This run uses the ASAP7 PDK with modified .lib files. The gates' delay, capacitance and power values were changed, so the results differ from those of the original ASAP7. The other PDK files (.lef, .gds, wire RC) are unchanged.

<file path="src/rtl/classify_pkg.sv">
// Shared types and constants for the classify_scorer slice: FSM state encoding,
// index-width helper and default parameter values.
package classify_pkg;

   localparam int DEF_NUM_CLASSES = 10;
   localparam int DEF_DATA_WIDTH  = 16;
   localparam int DEF_CNT_WIDTH   = 16;

   typedef enum logic {
      COLLECT = 1'b0,
      HOLD    = 1'b1
   } state_t;

   // max(1, clog2(n)): a class index always needs at least one bit
   function automatic int idx_w(input int n);
      if (n <= 2) return 1;
      return $clog2(n);
   endfunction

endpackage

</file>
<file path="src/rtl/classify_scorer_if.sv">
// Score-beat and result handshake bundle for classify_scorer.
// result_margin exists only when CLASSIFY_SCORER_MARGIN_EN is defined.
interface classify_scorer_if
   import classify_pkg::*;
#(
   parameter int NUM_CLASSES = DEF_NUM_CLASSES,
   parameter int DATA_WIDTH  = DEF_DATA_WIDTH
) ();

   localparam int IDX_W = idx_w(NUM_CLASSES);

   logic                         score_valid;
   logic                         score_ready;
   logic signed [DATA_WIDTH-1:0] score_data;
   logic        [IDX_W-1:0]      label_in;

   logic                         result_valid;
   logic                         result_ready;
   logic        [IDX_W-1:0]      result_label;
   logic signed [DATA_WIDTH-1:0] result_max;
   logic                         result_correct;
`ifdef CLASSIFY_SCORER_MARGIN_EN
   logic        [DATA_WIDTH:0]   result_margin;

   modport master (
      output score_valid, score_data, label_in, result_ready,
      input  score_ready, result_valid, result_label, result_max, result_correct, result_margin
   );

   modport slave (
      input  score_valid, score_data, label_in, result_ready,
      output score_ready, result_valid, result_label, result_max, result_correct, result_margin
   );
`else
   modport master (
      output score_valid, score_data, label_in, result_ready,
      input  score_ready, result_valid, result_label, result_max, result_correct
   );

   modport slave (
      input  score_valid, score_data, label_in, result_ready,
      output score_ready, result_valid, result_label, result_max, result_correct
   );
`endif

endinterface

</file>
<file path="src/rtl/classify_scorer_sat_counter.sv">
// Saturating up-counter with synchronous clear (clear beats increment)
// and asynchronous active-high reset.
module sat_counter #(
   parameter int WIDTH = 16
) (
   input  logic             clk,
   input  logic             rst,
   input  logic             inc,
   input  logic             clr,
   output logic [WIDTH-1:0] cnt
);

   always_ff @(posedge clk or posedge rst) begin
      if (rst) begin
         cnt <= '0;
      end else if (clr) begin
         cnt <= '0;
      end else if (inc && (cnt != '1)) begin
         cnt <= cnt + 1'b1;
      end
   end

endmodule

</file>
<file path="src/rtl/classify_scorer.sv">
// Streaming argmax scorer: one signed class score per beat, reports winning class,
// its score and label match; optional max-minus-second margin via CLASSIFY_SCORER_MARGIN_EN.
module classify_scorer
   import classify_pkg::*;
#(
   parameter int NUM_CLASSES = DEF_NUM_CLASSES,
   parameter int DATA_WIDTH  = DEF_DATA_WIDTH,
   parameter int CNT_WIDTH   = DEF_CNT_WIDTH
) (
   input  logic                 clk,
   input  logic                 rst,
   input  logic                 clear_stats,
   output logic [CNT_WIDTH-1:0] correct_cnt,
   output logic [CNT_WIDTH-1:0] total_cnt,
   classify_scorer_if.slave     bus
);

   localparam int               IDX_W    = idx_w(NUM_CLASSES);
   localparam logic [IDX_W-1:0] LAST_IDX = IDX_W'(NUM_CLASSES - 1);

   state_t state, state_nxt;
   logic   run;

   logic        [IDX_W-1:0]      cls;
   logic        [IDX_W-1:0]      run_idx;
   logic        [IDX_W-1:0]      label_cap;
   logic signed [DATA_WIDTH-1:0] run_max;

   logic                         beat;
   logic                         last_beat;
   logic                         first_beat;
   logic                         gt_max;
   logic                         hit;
   logic signed [DATA_WIDTH-1:0] nxt_max;
   logic        [IDX_W-1:0]      nxt_idx;
   logic        [IDX_W-1:0]      nxt_label;

`ifdef CLASSIFY_SCORER_MARGIN_EN
   localparam logic signed [DATA_WIDTH-1:0] MIN_SCORE = {1'b1, {(DATA_WIDTH-1){1'b0}}};
   logic signed [DATA_WIDTH-1:0] run_second;
   logic signed [DATA_WIDTH-1:0] nxt_second;
`endif

   // run holds score_ready low until the first edge after reset is released
   always_ff @(posedge clk or posedge rst) begin
      if (rst) begin
         run <= 1'b0;
      end else begin
         run <= 1'b1;
      end
   end

   always_ff @(posedge clk or posedge rst) begin
      if (rst) begin
         state <= COLLECT;
      end else begin
         state <= state_nxt;
      end
   end

   assign beat      = bus.score_valid && run && (state == COLLECT);
   assign last_beat = beat && (cls == LAST_IDX);

   always_comb begin
      state_nxt        = state;
      bus.score_ready  = 1'b0;
      bus.result_valid = 1'b0;
      case (state)
         COLLECT: begin
            bus.score_ready = run;
            if (last_beat) state_nxt = HOLD;
         end
         HOLD: begin
            bus.result_valid = 1'b1;
            if (bus.result_ready) state_nxt = COLLECT;
         end
         default: state_nxt = COLLECT;
      endcase
   end

   // Candidate running state including the beat currently on the bus
   always_comb begin
      first_beat = (cls == '0);
      gt_max     = (bus.score_data > run_max);
      nxt_max    = (first_beat || gt_max) ? bus.score_data : run_max;
      nxt_idx    = first_beat ? '0 : (gt_max ? cls : run_idx);
      nxt_label  = first_beat ? bus.label_in : label_cap;
      hit        = (nxt_label == nxt_idx);
`ifdef CLASSIFY_SCORER_MARGIN_EN
      if (first_beat) begin
         nxt_second = MIN_SCORE;
      end else if (gt_max) begin
         nxt_second = run_max;
      end else if (bus.score_data > run_second) begin
         nxt_second = bus.score_data;
      end else begin
         nxt_second = run_second;
      end
`endif
   end

   always_ff @(posedge clk or posedge rst) begin
      if (rst) begin
         cls                <= '0;
         run_idx            <= '0;
         run_max            <= '0;
         label_cap          <= '0;
         bus.result_label   <= '0;
         bus.result_max     <= '0;
         bus.result_correct <= 1'b0;
`ifdef CLASSIFY_SCORER_MARGIN_EN
         run_second         <= '0;
         bus.result_margin  <= '0;
`endif
      end else if (beat) begin
         cls       <= last_beat ? '0 : cls + 1'b1;
         run_idx   <= nxt_idx;
         run_max   <= nxt_max;
         label_cap <= nxt_label;
`ifdef CLASSIFY_SCORER_MARGIN_EN
         run_second <= nxt_second;
`endif
         if (last_beat) begin
            bus.result_label   <= nxt_idx;
            bus.result_max     <= nxt_max;
            bus.result_correct <= hit;
`ifdef CLASSIFY_SCORER_MARGIN_EN
            // one extra bit so the full signed span fits as an unsigned difference
            bus.result_margin  <= {nxt_max[DATA_WIDTH-1], nxt_max}
                                - {nxt_second[DATA_WIDTH-1], nxt_second};
`endif
         end
      end
   end

   sat_counter #(.WIDTH(CNT_WIDTH)) u_total_cnt (
      .clk (clk),
      .rst (rst),
      .inc (last_beat),
      .clr (clear_stats),
      .cnt (total_cnt)
   );

   sat_counter #(.WIDTH(CNT_WIDTH)) u_correct_cnt (
      .clk (clk),
      .rst (rst),
      .inc (last_beat && hit),
      .clr (clear_stats),
      .cnt (correct_cnt)
   );

endmodule

</file>
<file path="src/flat_wrapper.sv">
// flat-port wrapper written by rule: the top's interface ports become plain ports
module classify_scorer_flat import classify_pkg::*;
#(
   parameter int NUM_CLASSES = DEF_NUM_CLASSES,
   parameter int DATA_WIDTH  = DEF_DATA_WIDTH,
   parameter int CNT_WIDTH   = DEF_CNT_WIDTH
)
  (clk, rst, clear_stats, correct_cnt, total_cnt, bus_score_valid, bus_score_data, bus_label_in, bus_result_ready, bus_score_ready, bus_result_valid, bus_result_label, bus_result_max, bus_result_correct);
  classify_scorer_if #(.NUM_CLASSES(NUM_CLASSES), .DATA_WIDTH(DATA_WIDTH)) bus_i ();
  input  logic clk;
  input  logic rst;
  input  logic clear_stats;
  output logic [CNT_WIDTH-1:0] correct_cnt;
  output logic [CNT_WIDTH-1:0] total_cnt;
  input wire logic [$bits(bus_i.score_valid)-1:0] bus_score_valid;
  input wire logic [$bits(bus_i.score_data)-1:0] bus_score_data;
  input wire logic [$bits(bus_i.label_in)-1:0] bus_label_in;
  input wire logic [$bits(bus_i.result_ready)-1:0] bus_result_ready;
  output wire logic [$bits(bus_i.score_ready)-1:0] bus_score_ready;
  output wire logic [$bits(bus_i.result_valid)-1:0] bus_result_valid;
  output wire logic [$bits(bus_i.result_label)-1:0] bus_result_label;
  output wire logic [$bits(bus_i.result_max)-1:0] bus_result_max;
  output wire logic [$bits(bus_i.result_correct)-1:0] bus_result_correct;
  assign bus_i.score_valid = bus_score_valid;
  assign bus_i.score_data = bus_score_data;
  assign bus_i.label_in = bus_label_in;
  assign bus_i.result_ready = bus_result_ready;
  assign bus_score_ready = bus_i.score_ready;
  assign bus_result_valid = bus_i.result_valid;
  assign bus_result_label = bus_i.result_label;
  assign bus_result_max = bus_i.result_max;
  assign bus_result_correct = bus_i.result_correct;
  classify_scorer #(.NUM_CLASSES(NUM_CLASSES), .DATA_WIDTH(DATA_WIDTH), .CNT_WIDTH(CNT_WIDTH)) u_core (.clk(clk), .rst(rst), .clear_stats(clear_stats), .correct_cnt(correct_cnt), .total_cnt(total_cnt), .bus(bus_i));
endmodule
</file>
<file path="config.mk">
export PLATFORM = asap7
export DESIGN_NAME = classify_scorer_flat
export DESIGN_NICKNAME = d
export VERILOG_FILES = /design/src/rtl/classify_pkg.sv /design/src/rtl/classify_scorer_if.sv /design/src/rtl/classify_scorer_sat_counter.sv /design/src/rtl/classify_scorer.sv /design/src/flat_wrapper.sv
export SDC_FILE = /design/constraint.sdc
export NUM_CORES = 1
export LEC_CHECK = 0
export BUFFER_PORTS_ARGS = -buffer_cell BUFx2_ASAP7_75t_R
export CORE_ASPECT_RATIO = 1.2
export CORE_MARGIN = 2.5
export CORE_UTILIZATION = 50
export CORNER = TC
export DETAILED_ROUTE_END_ITERATION = 7
export PLACE_DENSITY_LB_ADDON = 0.2
export SKIP_LAST_GASP = 1
export SLEW_MARGIN = 10
export SYNTH_ARGS = -nofsm -noshare
export SYNTH_HDL_FRONTEND = slang
export SYNTH_SLANG_ARGS = --single-unit
export TC_NLDM_LIB_FILES = /design/modified/asap7sc7p5t_AO_RVT_TT_nldm_211120.lib /design/modified/asap7sc7p5t_INVBUF_RVT_TT_nldm_220122.lib /design/modified/asap7sc7p5t_OA_RVT_TT_nldm_211120.lib /design/modified/asap7sc7p5t_SIMPLE_RVT_TT_nldm_211120.lib /design/modified/asap7sc7p5t_SEQ_RVT_TT_nldm_220123.lib
</file>
<file path="constraint.sdc">
# times in ps, capacitances in fF
create_clock -name clk -period 450 [get_ports clk]
set_input_delay 45 -clock clk [delete_from_list [all_inputs] [get_ports clk]]
set_output_delay 45 -clock clk [all_outputs]
set_load 0.5 [all_outputs]
</file>
<file path="asap7_excerpts/config.mk">
# Some lines of asap7/config.mk
# A value set with ?= is a default, which the design's own settings replace.
export DONT_USE_CELLS          = *x1p*_ASAP7* *xp*_ASAP7*
export DONT_USE_CELLS          += SDF* ICG*
export PLACE_DENSITY ?= 0.60
export MIN_ROUTING_LAYER       ?= M2
export MIN_CLK_ROUTING_LAYER   ?= M4
export MAX_ROUTING_LAYER       ?= M7
</file>
<file path="asap7_excerpts/tech.lef">
# Some lines of asap7/lef/asap7_tech_1x_201209.lef
LAYER M1
  TYPE ROUTING ;
  DIRECTION VERTICAL ;
  PITCH 0.036 ;
  WIDTH 0.018 ;
END M1
LAYER M2
  TYPE ROUTING ;
  DIRECTION HORIZONTAL ;
  WIDTH 0.018 ;
  PITCH 0.045 0.036 ;
END M2
LAYER M3
  TYPE ROUTING ;
  DIRECTION VERTICAL ;
  PITCH 0.036 ;
  WIDTH 0.018 ;
END M3
LAYER M4
  TYPE ROUTING ;
  DIRECTION HORIZONTAL ;
  PITCH 0.048 ;
  WIDTH 0.024 ;
END M4
LAYER M5
  TYPE ROUTING ;
  DIRECTION VERTICAL ;
  PITCH 0.048 ;
  WIDTH 0.024 ;
END M5
LAYER M6
  TYPE ROUTING ;
  DIRECTION HORIZONTAL ;
  PITCH 0.064 ;
  WIDTH 0.032 ;
END M6
LAYER M7
  TYPE ROUTING ;
  DIRECTION VERTICAL ;
  PITCH 0.064 ;
  WIDTH 0.032 ;
  TYPE ROUTING ;
  DIRECTION VERTICAL ;
END M7
# Some lines of asap7/lef/asap7sc7p5t_28_R_1x_220121a.lef
SITE asap7sc7p5t
  CLASS CORE ;
  SIZE 0.054 BY 0.270 ;
END asap7sc7p5t
</file>
<file path="asap7_excerpts/setRC.tcl">
# Some lines of asap7/setRC.tcl
# kohm/um and fF/um, for estimates until the routed wires are extracted.
set_layer_rc -layer M2 -resistance 4.62311E-02 -capacitance 1.84542E-01
set_layer_rc -layer M3 -resistance 3.63251E-02 -capacitance 1.53955E-01
set_layer_rc -layer M4 -resistance 2.03083E-02 -capacitance 1.89434E-01
set_layer_rc -layer M5 -resistance 1.93005E-02 -capacitance 1.71593E-01
set_layer_rc -layer M6 -resistance 1.18619E-02 -capacitance 1.76146E-01
set_layer_rc -layer M7 -resistance 1.25311E-02 -capacitance 1.47030E-01
set_wire_rc -signal -resistance 3.23151E-02 -capacitance 1.73323E-01
set_wire_rc -clock -resistance 5.13971E-02 -capacitance 1.44549E-01
</file>
<file path="asap7_excerpts/modified/cells.lib">
/* modified .lib (not the original values) */
/* Excerpt of the modified library that the flow read. Cells: for some kinds of gate, the type with
   the most instances after synthesis of the first run. It also covers part of the worst setup path
   after layout of the first run. Some of that path's arcs have their delay table, with only the
   index points near the path's slews and loads. The other tables are samples, cut to their first
   index points. All files have the units and conditions of the first. Other cells, attributes and
   tables are omitted. */
/* /design/modified/asap7sc7p5t_AO_RVT_TT_nldm_211120.lib (modified) */
library (asap7sc7p5t_AO_RVT_TT_nldm_211120) {
  delay_model : table_lookup;
  capacitive_load_unit (1,ff);
  leakage_power_unit : "1pW";
  time_unit : "1ps";
  voltage_unit : "1V";
  input_threshold_pct_fall : 50;
  input_threshold_pct_rise : 50;
  nom_voltage : 0.7;
  output_threshold_pct_fall : 50;
  output_threshold_pct_rise : 50;
  slew_lower_threshold_pct_fall : 10;
  slew_lower_threshold_pct_rise : 10;
  slew_upper_threshold_pct_fall : 90;
  slew_upper_threshold_pct_rise : 90;
  lu_table_template (delay_template_7x7_x1) {
    variable_1 : input_net_transition;
    variable_2 : total_output_net_capacitance;
  }
  power_lut_template (power_template_7x7_x1) {
    variable_1 : input_transition_time;
    variable_2 : total_output_net_capacitance;
  }
  cell (AO21x1_ASAP7_75t_R) {
    area : 0.08748;
    leakage_power () {
      value : 160.16;
    }
    pin (Y) {
      direction : output;
      function : "(A1 * A2) + (B)";
      max_capacitance : 46.08;
      timing () {
        related_pin : "A1";
        timing_sense : positive_unate;
        timing_type : combinational;
        cell_rise (delay_template_7x7_x1) {
          index_1 ("5, 10");
          index_2 ("0.72, 1.44");
          values ( \
            "8.75082, 10.4684", \
            "9.33228, 11.049" \
          );
        }
      }
      internal_power () {
        related_pin : "B";
        when : "(!A1 * !A2)";
        rise_power (power_template_7x7_x1) {
          index_1 ("5, 10, 20");
          index_2 ("0.72, 1.44, 2.88");
          values ( \
            "0.11219, 0.11669, 0.120374", \
            "0.107572, 0.111818, 0.115638", \
            "0.103048, 0.106626, 0.111446" \
          );
        }
      }
    }
    pin (A1) {
      direction : input;
      capacitance : 0.533784;
    }
    pin (A2) {
      direction : input;
      capacitance : 0.547219;
    }
    pin (B) {
      direction : input;
      capacitance : 0.547908;
    }
  }
}
/* /design/modified/asap7sc7p5t_INVBUF_RVT_TT_nldm_220122.lib (modified) */
library (asap7sc7p5t_INVBUF_RVT_TT_nldm_211120) {
  lu_table_template (delay_template_7x7_x1) {
    variable_1 : input_net_transition;
    variable_2 : total_output_net_capacitance;
  }
  cell (BUFx2_ASAP7_75t_R) {
    area : 0.0729;
    leakage_power () {
      value : 347.886;
    }
    pin (Y) {
      direction : output;
      function : "A";
      max_capacitance : 92.16;
      timing () {
        related_pin : "A";
        timing_sense : positive_unate;
        timing_type : combinational;
        cell_rise (delay_template_7x7_x1) {
          index_1 ("5, 10, 20");
          index_2 ("1.44, 2.88");
          values ( \
            "15.4252, 18.4452", \
            "17.0444, 20.001", \
            "19.9869, 22.9635" \
          );
        }
      }
    }
    pin (A) {
      direction : input;
      capacitance : 0.507565;
    }
  }
  cell (INVx1_ASAP7_75t_R) {
    area : 0.04374;
    leakage_power () {
      value : 142.733;
    }
    pin (Y) {
      direction : output;
      function : "!A";
      max_capacitance : 46.08;
      timing () {
        related_pin : "A";
        timing_sense : negative_unate;
        timing_type : combinational;
        cell_rise (delay_template_7x7_x1) {
          index_1 ("5, 10");
          index_2 ("0.72, 1.44");
          values ( \
            "3.79893, 5.41269", \
            "4.78465, 6.38875" \
          );
        }
      }
    }
    pin (A) {
      direction : input;
      capacitance : 0.694319;
    }
  }
}
/* /design/modified/asap7sc7p5t_OA_RVT_TT_nldm_211120.lib (modified) */
library (asap7sc7p5t_OA_RVT_TT_nldm_211120) {
  lu_table_template (delay_template_7x7_x1) {
    variable_1 : input_net_transition;
    variable_2 : total_output_net_capacitance;
  }
  cell (OA211x2_ASAP7_75t_R) {
    area : 0.11664;
    leakage_power () {
      value : 438.895;
    }
    pin (Y) {
      direction : output;
      function : "(A1 * B * C) + (A2 * B * C)";
      max_capacitance : 92.16;
    }
    pin (A1) {
      direction : input;
      capacitance : 0.434402;
    }
    pin (A2) {
      direction : input;
      capacitance : 0.460048;
    }
    pin (B) {
      direction : input;
      capacitance : 0.350493;
    }
    pin (C) {
      direction : input;
      capacitance : 0.359964;
    }
  }
  cell (OAI21x1_ASAP7_75t_R) {
    area : 0.11664;
    pin (Y) {
      direction : output;
      function : "(!A1 * !A2) + (!B)";
      max_capacitance : 46.08;
      timing () {
        related_pin : "A2";
        timing_sense : negative_unate;
        timing_type : combinational;
        cell_rise (delay_template_7x7_x1) {
          index_1 ("20, 40");
          index_2 ("5.76, 11.52");
          values ( \
            "23.1541, 38.2871", \
            "26.7885, 42.0467" \
          );
        }
      }
    }
    pin (A1) {
      direction : input;
      capacitance : 0.990036;
    }
    pin (A2) {
      direction : input;
      capacitance : 0.847722;
    }
    pin (B) {
      direction : input;
      capacitance : 1.11311;
    }
  }
}
/* /design/modified/asap7sc7p5t_SIMPLE_RVT_TT_nldm_211120.lib (modified) */
library (asap7sc7p5t_SIMPLE_RVT_TT_nldm_211120) {
  lu_table_template (delay_template_7x7_x1) {
    variable_1 : input_net_transition;
    variable_2 : total_output_net_capacitance;
  }
  power_lut_template (power_template_7x7_x1) {
    variable_1 : input_transition_time;
    variable_2 : total_output_net_capacitance;
  }
  cell (AND3x1_ASAP7_75t_R) {
    area : 0.08748;
    leakage_power () {
      value : 200.512;
    }
    pin (Y) {
      direction : output;
      function : "(A * B * C)";
      max_capacitance : 46.08;
      timing () {
        related_pin : "B";
        timing_sense : positive_unate;
        timing_type : combinational;
        cell_rise (delay_template_7x7_x1) {
          index_1 ("5, 10");
          index_2 ("0.72, 1.44");
          values ( \
            "13.5448, 15.7566", \
            "14.2191, 16.4251" \
          );
        }
      }
    }
    pin (A) {
      direction : input;
      capacitance : 0.501292;
    }
    pin (B) {
      direction : input;
      capacitance : 0.470063;
    }
    pin (C) {
      direction : input;
      capacitance : 0.469446;
    }
  }
  cell (MAJx2_ASAP7_75t_R) {
    area : 0.13122;
    leakage_power () {
      value : 389.349;
    }
    pin (Y) {
      direction : output;
      function : "(A * B) + (A * C) + (B * C)";
      max_capacitance : 92.16;
      timing () {
        related_pin : "A";
        timing_sense : positive_unate;
        timing_type : combinational;
        cell_rise (delay_template_7x7_x1) {
          index_1 ("5, 10");
          index_2 ("1.44, 2.88, 5.76");
          values ( \
            "19.1897, 22.5949, 28.3766", \
            "20.496, 23.8944, 29.6758" \
          );
        }
      }
    }
    pin (A) {
      direction : input;
      capacitance : 0.567737;
    }
    pin (B) {
      direction : input;
      capacitance : 1.07132;
    }
    pin (C) {
      direction : input;
      capacitance : 0.91106;
    }
  }
  cell (NAND2x1_ASAP7_75t_R) {
    area : 0.08748;
    leakage_power () {
      value : 180.646;
    }
    pin (Y) {
      direction : output;
      function : "(!A) + (!B)";
      max_capacitance : 46.08;
      timing () {
        related_pin : "A";
        timing_sense : negative_unate;
        timing_type : combinational;
        cell_rise (delay_template_7x7_x1) {
          index_1 ("5, 10");
          index_2 ("0.72, 1.44");
          values ( \
            "8.61299, 11.0733", \
            "10.0368, 12.5778" \
          );
        }
      }
    }
    pin (A) {
      direction : input;
      capacitance : 0.802048;
    }
    pin (B) {
      direction : input;
      capacitance : 0.802168;
    }
  }
  cell (NOR2x1_ASAP7_75t_R) {
    area : 0.08748;
    leakage_power () {
      value : 128.839;
    }
    pin (Y) {
      direction : output;
      function : "(!A * !B)";
      max_capacitance : 46.08;
      timing () {
        related_pin : "A";
        timing_sense : negative_unate;
        timing_type : combinational;
        cell_rise (delay_template_7x7_x1) {
          index_1 ("5, 10, 20");
          index_2 ("0.72, 1.44, 2.88");
          values ( \
            "5.12787, 6.67802, 9.73183", \
            "5.95863, 7.52101, 10.5907", \
            "7.27763, 9.01616, 12.1023" \
          );
        }
      }
      internal_power () {
        related_pin : "B";
        rise_power (power_template_7x7_x1) {
          index_1 ("5, 10");
          index_2 ("0.72, 1.44, 2.88");
          values ( \
            "0.339841, 0.346501, 0.351287", \
            "0.329066, 0.339315, 0.342158" \
          );
        }
      }
    }
    pin (A) {
      direction : input;
      capacitance : 0.741006;
    }
    pin (B) {
      direction : input;
      capacitance : 0.752713;
    }
  }
  cell (OR3x1_ASAP7_75t_R) {
    area : 0.08748;
    leakage_power () {
      value : 174.852;
    }
    pin (Y) {
      direction : output;
      function : "(A) + (B) + (C)";
      max_capacitance : 46.08;
      timing () {
        related_pin : "C";
        timing_sense : positive_unate;
        timing_type : combinational;
        cell_rise (delay_template_7x7_x1) {
          index_1 ("10, 20, 40, 80, 160");
          index_2 ("0.72, 1.44, 2.88");
          values ( \
            "14.4125, 17.2431, 22.5377", \
            "17.2379, 20.0288, 25.3148", \
            "21.2805, 24.1083, 29.4332", \
            "26.712, 29.5767, 34.8047", \
            "33.7286, 36.7357, 42.0629" \
          );
        }
        cell_fall (delay_template_7x7_x1) {
          index_1 ("20, 40");
          index_2 ("0.72, 1.44, 2.88");
          values ( \
            "28.0463, 31.2789, 36.6119", \
            "31.3654, 34.6298, 39.9998" \
          );
        }
      }
    }
    pin (A) {
      direction : input;
      capacitance : 0.585594;
    }
    pin (B) {
      direction : input;
      capacitance : 0.547531;
    }
    pin (C) {
      direction : input;
      capacitance : 0.547815;
    }
  }
  cell (OR5x1_ASAP7_75t_R) {
    area : 0.11664;
    pin (Y) {
      direction : output;
      function : "(A) + (B) + (C) + (D) + (E)";
      max_capacitance : 46.08;
      timing () {
        related_pin : "E";
        timing_sense : positive_unate;
        timing_type : combinational;
        cell_fall (delay_template_7x7_x1) {
          index_1 ("20, 40");
          index_2 ("1.44, 2.88, 5.76");
          values ( \
            "47.6468, 54.1987, 64.8721", \
            "50.5667, 57.1093, 67.7813" \
          );
        }
      }
    }
    pin (A) {
      direction : input;
      capacitance : 0.511494;
    }
    pin (B) {
      direction : input;
      capacitance : 0.46497;
    }
    pin (C) {
      direction : input;
      capacitance : 0.463326;
    }
    pin (D) {
      direction : input;
      capacitance : 0.46395;
    }
    pin (E) {
      direction : input;
      capacitance : 0.500885;
    }
  }
  cell (TIEHIx1_ASAP7_75t_R) {
    area : 0.04374;
    leakage_power () {
      value : 1.92026;
    }
    pin (H) {
      direction : output;
      function : "1";
    }
  }
  cell (XOR2x2_ASAP7_75t_R) {
    area : 0.16038;
    leakage_power () {
      value : 315.869;
    }
    pin (Y) {
      direction : output;
      function : "(A * !B) + (!A * B)";
      max_capacitance : 92.16;
      timing () {
        related_pin : "A";
        timing_sense : positive_unate;
        timing_type : combinational;
        when : "!B";
        cell_rise (delay_template_7x7_x1) {
          index_1 ("5, 10, 20");
          index_2 ("1.44, 2.88");
          values ( \
            "18.1419, 21.2187", \
            "19.0919, 22.1666", \
            "20.8535, 23.9139" \
          );
        }
      }
    }
    pin (A) {
      direction : input;
      capacitance : 0.865587;
    }
    pin (B) {
      direction : input;
      capacitance : 0.913709;
    }
  }
}
/* /design/modified/asap7sc7p5t_SEQ_RVT_TT_nldm_220123.lib (modified) */
library (asap7sc7p5t_SEQ_RVT_TT_nldm_220123) {
  lu_table_template (delay_template_7x7) {
    variable_1 : input_net_transition;
    variable_2 : total_output_net_capacitance;
  }
  power_lut_template (passive_power_template_7x1) {
    variable_1 : input_transition_time;
  }
  cell (DFFASRHQNx1_ASAP7_75t_R) {
    area : 0.37908;
    leakage_power () {
      value : 727.159;
    }
    pin (QN) {
      direction : output;
      function : "IQN";
      max_capacitance : 46.08;
      timing () {
        related_pin : "CLK";
        timing_sense : non_unate;
        timing_type : rising_edge;
        cell_fall (delay_template_7x7) {
          index_1 ("10, 20, 40, 80");
          index_2 ("1.44, 2.88, 5.76");
          values ( \
            "32.9218, 37.92, 45.306", \
            "34.7693, 39.7684, 47.1557", \
            "37.885, 42.8856, 50.2752", \
            "42.4051, 47.4071, 54.7986" \
          );
        }
      }
    }
    pin (CLK) {
      direction : input;
      capacitance : 0.462899;
      internal_power () {
        when : "(!D * !RESETN * !SETN * !QN)";
        rise_power (passive_power_template_7x1) {
          index_1 ("5, 10, 20");
          values ( \
            "0.283035, 0.279954, 0.274782" \
          );
        }
      }
    }
    pin (D) {
      direction : input;
      capacitance : 0.561679;
    }
    pin (RESETN) {
      direction : input;
      capacitance : 0.73979;
    }
    pin (SETN) {
      direction : input;
      capacitance : 1.07945;
    }
    ff (IQN,IQNN) {
      clear : "!SETN";
      clocked_on : "CLK";
      next_state : "!D";
      preset : "!RESETN";
    }
  }
}
</file>
(results with the modified .lib)
Word level (Yosys, flattened, before mapping)
Index checks and enable logic that the tools add are counted.

Output and inout port bits: 55. Input port bits: 25. Logic and storage cells: 45. Memories kept: 0. Memory bits (read-only): 0. RAM bits: 0. Register bits after elaboration: 83. Bits in latches: 0.

Muxes and demuxes: 14. Div/mod/pow operators: 0. Order comparisons: 1. Shifts and indexed selects: 0. $add $sub $neg: 3. Bitwise gates (word level): 1. Reduce and logical (&&, ||, !) cells: 11. $mul: 0. Equality and inequality tests: 4.

Operator list (number): $mux W16 (5); $add A16 B1 Y16 const B (2); $ne A16 B16 Y1 const B (2); $gt A16 B16 Y1 (1); $mux W4 (4); $logic_and A1 B1 Y1 (6); $add A4 B1 Y4 const B (1); $eq A4 B4 Y1 (1); $eq A4 B4 Y1 const B (1); $logic_not A4 Y1 (1); $mux W1 (4); $reduce_bool A2 Y1 (2); $pmux W1 S2 (1); $reduce_and A2 Y1 (1); $logic_or A1 B1 Y1 (1); $not A1 Y1 (1).

Longest topological paths before layout
Gate-level depths: netlist of the first run.

Depth after elaboration: 8. Mapped depth: 13. Gate-level depth less buffers: 9.

Hierarchy
Synthesis of the first run repeated with hierarchy kept, for this count alone.

Cells, all modules: 486. Area, all modules: 70.217 µm².

By module, submodules not included: classify_scorer (instances 1, cells an instance 290, area an instance 43.886 µm², seq. area each 19.333 µm²); sat_counter (instances 2, cells an instance 98, area an instance 13.166 µm², seq. area each 6.065 µm²).

Worst setup path before layout of the first run
OpenSTA, ideal clock, no wires.

Path type: register to register. From: register u_core.u_correct_cnt.cnt[1]. To: register u_core.u_correct_cnt.cnt[12]. Stages on the path, launching flop included: 11. Slack: 127.2 ps. Buffers on the path: 1. Library setup time: 4.0 ps. Data arrival time: 318.8 ps. Clock period less this slack: 322.8 ps. Data required time: 446.0 ps. Path through: DFFASRHQNx1 > OR5x1 > OR5x1 > OR5x1 > OR3x1 > OAI21x1 > NOR3x1 > AND3x1 > AO21x1 > OA211x2 > BUFx6f.

Word-level cells in the longest chain between the ends: 3. Elaborated cells between the ends (all ways): 6. Classes of those cells: add/sub: 1; eq/ne: 1; mux: 2; reduce/logical: 2.

RTL lines: start: declaration (RTL line classify_scorer_sat_counter.sv:10) `output logic [WIDTH-1:0] cnt`; start signal: assignment (RTL line classify_scorer_sat_counter.sv:19) `cnt <= cnt + 1'b1;`; $add A16 B1 Y16 / $ne A16 B16 Y1 (equally long branches) (RTL line classify_scorer_sat_counter.sv:19, classify_scorer_sat_counter.sv:18); $mux W16 / $logic_and A1 B1 Y1 (equally long branches) (RTL line classify_scorer_sat_counter.sv:18) `end else if (inc && (cnt != '1)) begin`; $mux W16 / $reduce_bool A2 Y1 (equally long branches).

Several ways; a longest one is shown, not always the timed one. The select of a mux whose other input is x is not followed. A chain may end at the register's enable or synchronous reset.

Final worst setup path of the first run
From: register u_core.u_correct_cnt.cnt[1]. To: register u_core.u_correct_cnt.cnt[9].

The elaborated chain is that of the path after synthesis.

Cells and area after synthesis of the first run, for the excerpt's cell types
Instances and area: DFFASRHQNx1 (number 83, area of all instances 31.464 µm²); INVx1 (number 67, area of all instances 2.931 µm²); AO21x1 (number 42, area of all instances 3.674 µm²); NOR2x1 (number 39, area of all instances 3.412 µm²); NAND2x1 (number 33, area of all instances 2.887 µm²); AND3x1 (number 30, area of all instances 2.624 µm²); OA211x2 (number 29, area of all instances 3.383 µm²); BUFx2 (number 27, area of all instances 1.968 µm²); OR3x1 (number 19, area of all instances 1.662 µm²); XOR2x2 (number 13, area of all instances 2.085 µm²); OAI21x1 (number 10, area of all instances 1.166 µm²); OR5x1 (number 4, area of all instances 0.467 µm²); MAJx2 (number 2, area of all instances 0.262 µm²); TIEHIx1 (number 1, area of all instances 0.044 µm²); other types (20) (number 121, area of all instances 15.761 µm²); total (number 520, area of all instances 73.789 µm²).

Cell delays on the worst setup path of the routed design of the first run
With extracted wires. A load is pins plus wire; the timer also models wire resistance, so a delay can differ from the table's value at that load.

Path type: register to register. Launch clock arrival: 56.7 ps.

Arcs: DFFASRHQNx1 (timing arc CLK -> QN, edges rise -> fall, input wire delay 0.0 ps, input slew 23.2 ps, output load 3.55 fF, cell delay 41.9 ps, arrival at the output 98.6 ps); OR5x1 (timing arc B -> Y, edges fall -> fall, input wire delay 0.2 ps, input slew 24.0 ps, output load 3.56 fF, cell delay 52.9 ps, arrival at the output 151.7 ps); OR5x1 (timing arc E -> Y, edges fall -> fall, input wire delay 0.3 ps, input slew 33.6 ps, output load 2.61 fF, cell delay 54.9 ps, arrival at the output 206.9 ps); OR5x1 (timing arc E -> Y, edges fall -> fall, input wire delay 0.2 ps, input slew 27.3 ps, output load 2.06 fF, cell delay 51.4 ps, arrival at the output 258.5 ps); OR3x1 (timing arc C -> Y, edges fall -> fall, input wire delay 0.2 ps, input slew 23.9 ps, output load 2.34 fF, cell delay 35.2 ps, arrival at the output 293.9 ps); OAI21x1 (timing arc A2 -> Y, edges fall -> rise, input wire delay 0.1 ps, input slew 21.0 ps, output load 8.27 fF, cell delay 29.5 ps, arrival at the output 323.6 ps); OR3x1 (timing arc C -> Y, edges rise -> rise, input wire delay 0.9 ps, input slew 55.2 ps, output load 1.74 fF, cell delay 27.2 ps, arrival at the output 351.6 ps); OR3x1 (timing arc C -> Y, edges rise -> rise, input wire delay 0.2 ps, input slew 17.5 ps, output load 0.65 fF, cell delay 16.3 ps, arrival at the output 368.1 ps); AND3x1 (timing arc B -> Y, edges rise -> rise, input wire delay 0.1 ps, input slew 8.8 ps, output load 0.61 fF, cell delay 13.7 ps, arrival at the output 381.8 ps).

Data arrival time: 381.9 ps. Data required time: 496.7 ps. Slack: 114.8 ps.

(results with the modified .lib)
==> impl_results.md, run 1 <==
- Final #Nets: 694
- Post-Syn Area: 73.8 um^2
- Synthesis-stage register bit count: 83
- CTS buffer count: 9
- Row count: 48
- Number of DRC markers in iteration 0: 121
- Finished Layout Cells: 770
- Cell Pwr Density: 11900 mW/mm^2
- WS Path Type: register to register
- Global-route usage over all layers: 0.0632
- Initial Util: 0.517
- Share of cells above drive strength 1: 0.289
- Pin count of the biggest net entering global routing: 84
- H-Tree Depth: 3
- Max-slew violations: 0
- First-pass DRT Iterations: 3
- Outcome: complete, no violations
- Crit path largest cell delay: 55 ps
- Via Count: 5252
- RSZ-0062 raised after global routing: no
- Worst VDD drop: 0.00509 V
- CP arrival: 382 ps
- Worst-margin pin slew: 209 ps
- Sink Count: 83
- Fin Hold WS: 4.88 ps
- Most frequent cells in the layout: 84 x TIEHIx1, 83 x DFFASRHQNx1, 82 x BUFx2, 66 x INVx1, 42 x AO21x1
- Wirelength per Cell: 2.01 um
- Final Hold Violating Endpoints: 0
- Antenna viol nets, final: 0
- Postcts setup bufs: 0
- Post-Syn Area per Cell: 0.142 um^2
- Clk Latency, worst-skew pair: 57 ps
- Required time worst endpoint: 497 ps
- Die ar.: 295 um^2
- HP Class: input port to register
- CP Capture Type: register
- Worst slew margin: 0.347
- CP max FO: 10
- Final wirelength: 1550 um
- Leakage: 0.130 uW
- HPWL Detailed: 1160 um
- Worst-path clk slew: 24 ps
- Root buffer cell: BUFx4
- Part of the Yosys area used for sequential elements: 0.426
- Synth cell types: 34
- DIE WIDTH: 16.1 um
- Placed cell area: 84.1 um^2
- CTS tree: done
- Syn Inst Count: 520
- F_max: 2980 MHz
- Clock Path Buffers: 2
- Drt drc: 0
- Syn. warnings: 1
- Io pins: 80
- Slowest-stage cell, CP: OR5x1
- Inserted Diodes: 0
- Min cycle time layout: 335 ps
- Area Growth Syn to Fin: 17.2%
- Design Area, Final: 86.5 um^2
- Final setup viols: 0
- Period utilisation layout: 0.745
- Die height: 18.3 um
- Via density: 6.82
- Worst path cell trace: OR5x1, OR5x1, OR5x1, OR3x1, OAI21x1, OR3x1, OR3x1, AND3x1
- Pwr Total: 1030 uW
- GP Congestion: 0.537
- Core area: 143 um^2
- Vias in the first global route: 4951
- Startpoint Class: register
- Total gr overflow: 0
- Max_cap viols: 0
- Final Skew: 4.26 ps
- First-pass GRT wire length: 2480 um
- Placed insts: 752
- Final TNS setup: 0 ps
- Most common cell after layout, fill and taps aside: TIEHIx1
- I/O Buffers: 79
-- through the flow --
stage                util  worst slack, ps
floorplan               -              127
global placement    0.589              127
detailed placement  0.589              122
CTS                 0.605              117
global route        0.606              106
finish              0.606              115
-- where the power goes --
part	switching (uW)	total, uW	internal, uW	leakage (uW)
Combinational	224	474	250	0.0873
Clock	75.2	209	134	0.00782
Sequential	63.6	342	279	0.0346
-- worst paths after layout --
check,startpoint,to,slack (ps),depth (start not counted)
setup / recovery,u_core.u_correct_cnt.cnt[1],u_core.u_correct_cnt.cnt[9],115,8
hold / removal,bus_score_data[2],u_core.run_max[2],5,2
setup reg to reg,u_core.u_correct_cnt.cnt[1],u_core.u_correct_cnt.cnt[9],115,8
hold reg to reg,u_core.bus.result_max[0],u_core.bus.result_max[0],29,1
max in group asynchronous,rst,u_core.bus.result_max[9],361,2
min in group asynchronous,rst,u_core.bus.result_max[3],45,2
-- routing by layer --
layer | GRT usage | up-vias | wire length (um)
M1 | - | 2005 | -
M4 | 0.0254 | 46 | 154
M2 | 0.133 | 2919 | 556
M7 | 0 | - | 0
M5 | 0.0227 | 0 | 60
M6 | 0 | 0 | 0
M3 | 0.127 | 282 | 773
-- flip-flops by register name, summed over array words and instances, names as in the netlist --
signal                     flops
u_core.bus.result_max         16
u_core.run_max                16
u_core.u_correct_cnt.cnt      16
u_core.u_total_cnt.cnt        16
u_core.bus.result_label        4
u_core.cls                     4
u_core.label_cap               4
u_core.run_idx                 4
u_core.bus.result_correct      1
u_core.run                     1
u_core.state                   1
-- logic make-up (layout without fill, tap and decap cells) --
| logic type | after synthesis | after routing | synth area share |
|---|---|---|---|
| adders and majority gates | 2 | 2 | 0.00356 |
| and+or+nand+nor | 179 | 179 | 0.225 |
| other | 1 | 84 | 0.000593 |
| buffers and inverters | 95 | 166 | 0.0684 |
| xor gates and xnor gates | 21 | 21 | 0.0456 |
| DFF | 83 | 83 | 0.426 |
| AOI/OAI and AO/OA | 139 | 139 | 0.230 |
-- synth_stat cells --
cell         count  share of area
AND2x2          16          0.019
AND3x1          30          0.036
AND4x1           7         0.0097
AND5x1           7          0.011
AO211x2          5          0.016
AO21x1          42          0.050
AO221x1          4         0.0079
AO22x1           5         0.0089
AO31x2           3         0.0095
AOI211x1         7          0.017
AOI21x1         20          0.032
AOI221x1         1         0.0028
AOI22x1          3         0.0059
BUFx2           27          0.027
BUFx6f           1         0.0020
DFFASRHQNx1     83           0.43
INVx1           67          0.040
MAJx2            2         0.0036
NAND2x1         33          0.039
NAND3x1          2         0.0043
NOR2x1          39          0.046
NOR3x1           4         0.0087
OA211x2         29          0.046
OA21x2           5         0.0069
OA31x2           3         0.0089
OAI21x1         10          0.016
OAI22x1          2         0.0040
OR2x2           11          0.013
OR3x1           19          0.023
OR4x1            7         0.0097
OR5x1            4         0.0063
TIEHIx1          1        0.00059
XNOR2x2          8          0.017
XOR2x2          13          0.028
-- critical path: cells and delay by family, from the launching register on --
family | cells | cell delay, ps
compound gates | 1 | 30
flops | 1 | 42
simple gates | 7 | 252
-- area by class of cell --
type / instances / area, um^2
flip-flops and latches: 83 / 31.5
fillers: 774 / 56.3
multi-input cells: 341 / 37.2
clock buffers: 15 / 2.22
tie cells: 84 / 3.67
repair buffers: 83 / 6.08
well taps: 96 / 2.80
clock inverters: 1 / 0.0729
inverters: 67 / 2.95
-- repair_timing --
| action | 4_1_cts | 5_1_grt |
|---|---|---|
| hold endpoints to repair | 1 | 1 |
| hold buffers | 1 | 1 |
| gates resized for setup | 0 | 0 |
Note: power is estimated with default switching activity, not from simulation.
==> run 2: changes to the inputs <==
--- a/config.mk
+++ b/config.mk
@@ -5,6 +5,7 @@
 export SDC_FILE = /design/constraint.sdc
 export NUM_CORES = 1
 export LEC_CHECK = 0
+export ABC_AREA = 1
 export BUFFER_PORTS_ARGS = -buffer_cell BUFx2_ASAP7_75t_R
 export CORE_ASPECT_RATIO = 1.2
 export CORE_MARGIN = 2.5
==> constraint.sdc (replaced) <==
# times in ps, capacitances in fF
create_clock -name clk -period 350 [get_ports clk]
set_input_delay 35 -clock clk [delete_from_list [all_inputs] [get_ports clk]]
set_output_delay 35 -clock clk [all_outputs]
set_load 0.5 [all_outputs]
(results with the modified .lib)
==> run 2 against run 1 <==
- final area rose by 8.5%
- wire length rose by 1.7%
- die area rose by 7.7%
- clock skew rose by 0.29 ps
- fmax rose by 37%
- largest cell class unchanged
==> impl_results.md, run 2 <==
- Drt drc: 0
- Max-slew violations: 0
- Syn. warnings: 1
- Yosys top cell area share: 0.384
- Most frequent cells after synthesis: 184 x NOR2x1, 131 x INVx1, 83 x DFFASRHQNx1, 77 x AO21x1, 37 x AOI21x1
- Row count: 51
- Final #Nets: 844
- Syn Inst Count: 664
- Root buffer cell: BUFx4
- Number of fillers in the final layout: 928
- Async set-reset flop share out of synthesis: 1.00
- Global-route usage over all layers: 0.0609
- Worst-margin pin slew: 256 ps
- First-pass GRT wire length: 2560 um
- HPWL Detailed: 1180 um
- Outcome: complete, no violations
- Die height: 19.0 um
- DIE WIDTH: 16.7 um
- Design Area, Final: 93.9 um^2
- Vias in the first global route: 5338
- Leakage: 0.129 uW
- Final WS setup: 105 ps
- Hold path cells: 3
- Required time worst endpoint: 397 ps
- Sink Count: 83
- Placed cell area: 92.4 um^2
- Post-Syn Area: 81.9 um^2
- CP Capture Type: register
- Top-count cell post-synth: NOR2x1
- Synthesis-stage register bit count: 83
- Worst slew margin: 0.200
- Worst path cell trace: NOR3x1, AND4x2, NAND2x2, NOR3x1, NAND2x2, NOR3x2, NAND2x2, NOR3x1, AOI21x1, AOI21x1, AND2x2, NOR2x2
- CP max FO: 18
- Die ar.: 317 um^2
- M2 WL: 559 um
- Crit-path leading delay family: simple AND/OR/NAND/NOR gates
- Antenna viol nets, final: 0
- Hold endpoint: u_core.run_max[1]
- H-Tree Depth: 3
- F_max: 4080 MHz
- Reg2reg end: u_core.u_correct_cnt.cnt[15]
- Most frequent cells in the layout: 184 x NOR2x1, 130 x INVx1, 84 x TIEHIx1, 83 x DFFASRHQNx1, 82 x BUFx2
- GP Congestion: 0.535
- Crit path largest cell delay: 44 ps
- Synth cell types: 30
- Share of cells above drive strength 1: 0.205
- Top Layer Used: M5
- Area Growth Syn to Fin: 14.6%
- RSZ-0062 raised after global routing: no
- CP Buf/Inv Count: 0
- Final Hold Violating Endpoints: 0
- Wirelength per Cell: 1.70 um
- Finished Layout Cells: 926
- Inserted Diodes: 0
- CTS tree: done
- Final wirelength: 1570 um
- Prevailing post-synth register cell: DFFASRHQNx1
- Depth of the most critical reg-to-reg path: 12
- Slowest-stage cell, CP: AOI21x1
- Period utilisation layout: 0.701
- HP Class: input port to register
- Io pins: 80
- Number of DRC markers in iteration 0: 85
- First-pass DRT Iterations: 4
- Core area: 160 um^2
- Area contributors post-synth: DFFASRHQNx1 38%, NOR2x1 20%, AO21x1 8.2%
- Via Count: 5585
- Dpl ws: 103 ps
- M3 wire len: 778 um
- Via density: 6.03
- Final Skew: 4.55 ps
- I/O Buffers: 79
- Max_cap viols: 0
- Final TNS setup: 0 ps
- Clock Path Buffers: 2
- CP arrival: 292 ps
- Final setup viols: 0
- Critical R2R Launch: u_core.u_correct_cnt.cnt[1]
- Worst VDD drop: 0.00353 V
- Placed insts: 909
- M4 WL post-DR: 156 um
- Cell taking the most area after synthesis: DFFASRHQNx1
- Post_cts resized: 0
- Worst hold path startpoint: bus_score_data[1]
- CTS buffer count: 9
- Clk Latency, worst-skew pair: 58 ps
- Part of the Yosys area used for sequential elements: 0.384
- Cell Pwr Density: 12800 mW/mm^2
- Post-Syn Area per Cell: 0.123 um^2
- Pin count of the biggest net entering global routing: 84
- Min cycle time layout: 245 ps
- R2r setup slk: 105 ps
- Total gr overflow: 0
- Initial Util: 0.512
- Most common cell after layout, fill and taps aside: NOR2x1
- WS Path Type: register to register
- Startpoint Class: register
- Worst-path clk slew: 23 ps
[run 2: cell types whose count changed after synthesis, moves of 17 or more]
| cell | previous run | this run |
|---|---|---|
| AO21x1 | 42 | 77 |
| AOI21x1 | 20 | 37 |
| NAND2x1 | 33 | 14 |
| AND3x1 | 30 | 13 |
| NOR2x1 | 39 | 184 |
| INVx1 | 67 | 131 |
| OA211x2 | 29 | 2 |
[run 2: worst max path at each step]
stage | start | end | slack, ps | depth (start not counted)
after floorplan | u_core.run_max[14] | u_core.u_correct_cnt.cnt[7] | 142 | 19
after global placement | bus_score_data[12] | u_core.u_correct_cnt.cnt[15] | 107 | 19
after detailed placement | bus_score_data[12] | u_core.u_correct_cnt.cnt[15] | 103 | 19
after CTS | u_core.u_correct_cnt.cnt[1] | u_core.u_correct_cnt.cnt[15] | 104 | 12
after global routing | u_core.u_correct_cnt.cnt[1] | u_core.u_correct_cnt.cnt[15] | 92 | 12
final | u_core.u_correct_cnt.cnt[1] | u_core.u_correct_cnt.cnt[15] | 105 | 12
[run 2: routing by layer]
layer / GRT usage / up-vias
M7: 0 / -
M6: 0 / 0
M5: 0.0252 / 0
M4: 0.0238 / 55
M3: 0.124 / 241
M2: 0.125 / 3031
M1: - / 2258
[run 2: kinds of logic (layout without fill, tap and decap cells)]
group / after synthesis / count (layout) / share of synthesized area
and+or+nand+nor: 266 / 266 / 0.314
other: 1 / 84 / 0.000534
DFF: 83 / 83 / 0.384
AOI/OAI and AO/OA: 149 / 149 / 0.188
buffers and inverters: 158 / 235 / 0.0997
xor gates and xnor gates: 7 / 7 / 0.0137
[run 2: tightest hold or removal path: stages]
cell and delay, ps:
BUFx2 16, AO21x1 12, AO21x1 10
[run 2: power by group]
group	switching (uW)	leakage, uW	internal [uW]
Clock	97.8	0.00402	77.9
Sequential	69.4	0.0343	350
Combinational	290	0.0905	317
[run 2: area by class of cell]
class | count | area (um^2) | area share
multi-input cells | 422 | 42.2 | 0.450
flip-flops and latches | 83 | 31.5 | 0.335
repair buffers | 83 | 6.09 | 0.0649
clock inverters | 5 | 0.335 | 0.00357
clock buffers | 11 | 1.06 | 0.0113
inverters | 136 | 6.04 | 0.0643
tie cells | 84 | 3.67 | 0.0391
well taps | 102 | 2.97 | 0.0317
[run 2: timing repair]
item	in CTS	in global routing
endpoints found under the hold margin	1	0
hold buffers	1	0
setup buffers	0	0
endpoints found under the setup margin	0	0
[run 2: per-stage QoR]
stage          total power (uW)  hold slack [ps]  utilization
2_1_floorplan               953             31.0            -
3_3_place_gp               1030             32.7        0.578
3_5_place_dp               1040             32.3        0.578
4_1_cts                    1210             4.56        0.587
5_1_grt                    1260             2.73        0.587
6_report                   1200             7.63        0.587
==> run 3: changes to the inputs <==
==> constraint.sdc (replaced) <==
# times in ps, capacitances in fF
create_clock -name clk -period 213 [get_ports clk]
set_input_delay 21.3 -clock clk [delete_from_list [all_inputs] [get_ports clk]]
set_output_delay 21.3 -clock clk [all_outputs]
set_load 0.5 [all_outputs]
(results with the modified .lib)
==> run 3 against run 2 <==
- the run now ends with negative setup slack unresolved
- worst setup slack worse by 110 ps
- sequential power is 63% higher
- flip-flop and latch count stayed put
- critical endpoint is now u_core.u_correct_cnt.cnt[8]
==> impl_results.md, run 3 (synthesized netlist as in run 2, its figures left out) <==
- Final setup viols: 17
- Worst-margin pin slew: 134 ps
- Final TNS setup: -123 ps
- Critical R2R Launch: u_core.run_max[6]
- Placed insts: 935
- Clock Path Buffers: 2
- Min cycle time layout: 222 ps
- WS Path Type: register to register
- CP max FO: 7
- Most frequent cells in the layout: 184 x NOR2x1, 129 x INVx1, 100 x BUFx2, 84 x TIEHIx1, 83 x DFFASRHQNx1
- Hold path cells: 6
- Vias in the first global route: 5636
- Global-route usage over all layers: 0.0637
- Period utilisation layout: 1.04
- Outcome: complete, but fails checks
- Core area: 160 um^2
- Drt drc: 0
- Startpoint Class: register
- Failing checks: negative setup slack
- H-Tree Depth: 3
- Max-slew violations: 0
- Max_cap viols: 0
- Root buffer cell: BUFx4
- Slowest-stage cell, CP: DFFASRHQNx1
- Final #Nets: 900
- Initial Util: 0.512
- Crit-path most repeated cell: NOR2x1
- Core Util, Final: 0.625
- Worst-path clk slew: 26 ps
- Depth of the most critical reg-to-reg path: 19
- Final Hold Violating Endpoints: 0
- Leakage: 0.150 uW
- Required time worst endpoint: 262 ps
- Worst path cell trace: BUFx3, NOR2x1, OAI21x1, AOI21x1, INVx1, NOR2x1, NOR2x1, OAI21x1, NOR2x1, INVx1, AOI21x1, NOR2x1, NOR2x1, INVx1, NOR2x2, BUFx6f, AOI211x1, NOR2x1, INVx2
- Worst VDD drop: 0.00684 V
- RSZ-0062 raised after global routing: yes
- Io pins: 80
- CP Capture Type: register
- CP Buf/Inv Count: 6
- First-pass DRT Iterations: 2
- Dpl ws: -4.23 ps
- Area Growth Syn to Fin: 22.0%
- Crit-path leading delay family: buffers and inverters
- First-pass GRT wire length: 2700 um
- Final wirelength: 1620 um
- CP arrival: 271 ps
- Fin Hold WS: 3.95 ps
- Inserted Diodes: 0
- Number of DRC markers in iteration 0: 156
- Via density: 5.90
- Worst hold path startpoint: bus_score_valid
- Final Skew: 5.98 ps
- Wirelength per Cell: 1.65 um
- Crit path largest cell delay: 43 ps
- Total gr overflow: 0
- R2r setup slk: -9 ps
- F_max: 4500 MHz
- Pin count of the biggest net entering global routing: 51
- Die ar.: 317 um^2
- Most common cell after layout, fill and taps aside: NOR2x1
- Antenna viol nets, final: 0
- Cell Pwr Density: 22300 mW/mm^2
- Reg2reg end: u_core.u_correct_cnt.cnt[8]
- GP Congestion: 0.547
- Worst slew margin: 0.582
- Final WS setup: -8.99 ps
- Hold endpoint: u_core.cls[3]
- HPWL Detailed: 1250 um
- Via Count: 5789
- HP Class: input port to register
- CTS tree: done
- Row count: 51
- Sink Count: 83
- Die height: 19.0 um
- I/O Buffers: 79
- DIE WIDTH: 16.7 um
- Share of cells above drive strength 1: 0.257
- CTS buffer count: 9
- Finished Layout Cells: 982
- Clk Latency, worst-skew pair: 60 ps
run 3: cell count changes in the layout (fill, tap and decap cells not counted):
cell / change
BUFx3: +30
BUFx2: +18
BUFx6f: +5
BUFx24: +2
BUFx10: +1
CKINVDCx5p33: +1
INVx1: -1
INVx3: -1
INVx4: +1
run 3: report_power, final:
group | switching, uW | total [uW] | internal, uW
Sequential | 110 | 685 | 574
Combinational | 500 | 1120 | 620
Clock | 178 | 426 | 249
run 3: worst max path at each step:
stage                     cells past startpoint                           end          startpoint
after floorplan                              19   u_core.u_correct_cnt.cnt[7]  u_core.run_max[14]
after global placement                       20   u_core.u_correct_cnt.cnt[8]   u_core.run_max[6]
after detailed placement                     20  u_core.u_correct_cnt.cnt[10]   u_core.run_max[6]
after CTS                                    19   u_core.u_correct_cnt.cnt[8]   u_core.run_max[6]
after global routing                         20   u_core.u_correct_cnt.cnt[8]   u_core.run_max[6]
final                                        19   u_core.u_correct_cnt.cnt[8]   u_core.run_max[6]
run 3: layer usage:
layer	global-route usage	vias to the layer above	routed length, um
M5	0.0191	0	50
M6	0	0	0
M1	-	2370	-
M2	0.132	3118	579
M3	0.134	251	834
M7	0	-	0
M4	0.0245	50	158
run 3: cell type report:
| class | count | area (um^2) |
|---|---|---|
| well taps | 102 | 2.97 |
| inverters | 136 | 6.05 |
| multi-input cells | 422 | 42.2 |
| fillers | 905 | 60.0 |
| clock buffers | 11 | 1.79 |
| tie cells | 84 | 3.67 |
| clock inverters | 5 | 0.612 |
| repair buffers | 139 | 11.1 |
| flip-flops and latches | 83 | 31.5 |
run 3: timing repair:
item | 4_1_cts | 5_1_grt
hold endpoints to repair | 63 | 5
setup buffers | 4 | 6
endpoints found under the setup margin | 15 | 24
pin swaps | 10 | 15
resized for setup | 0 | 2
hold buffers | 20 | 1
run 3: stage by stage:
step                      total power [uW]  cell area (um^2)
after global placement                1750              95.0
after floorplan                       1570              85.5
after CTS                             2210              99.2
final                                 2230              99.9
after detailed placement              1760              95.0
after global routing                  2320              99.9
run 3: worst register-to-register path, stage delays in order (launching register included):
cell and delay (ps):
DFFASRHQNx1 43, BUFx3 21, NOR2x1 6, OAI21x1 7
AOI21x1 7, INVx1 4, NOR2x1 8, NOR2x1 8
OAI21x1 23, NOR2x1 11, INVx1 6, AOI21x1 5
NOR2x1 5, NOR2x1 5, INVx1 6, NOR2x2 9
BUFx6f 20, AOI211x1 10, NOR2x1 7, INVx2 3
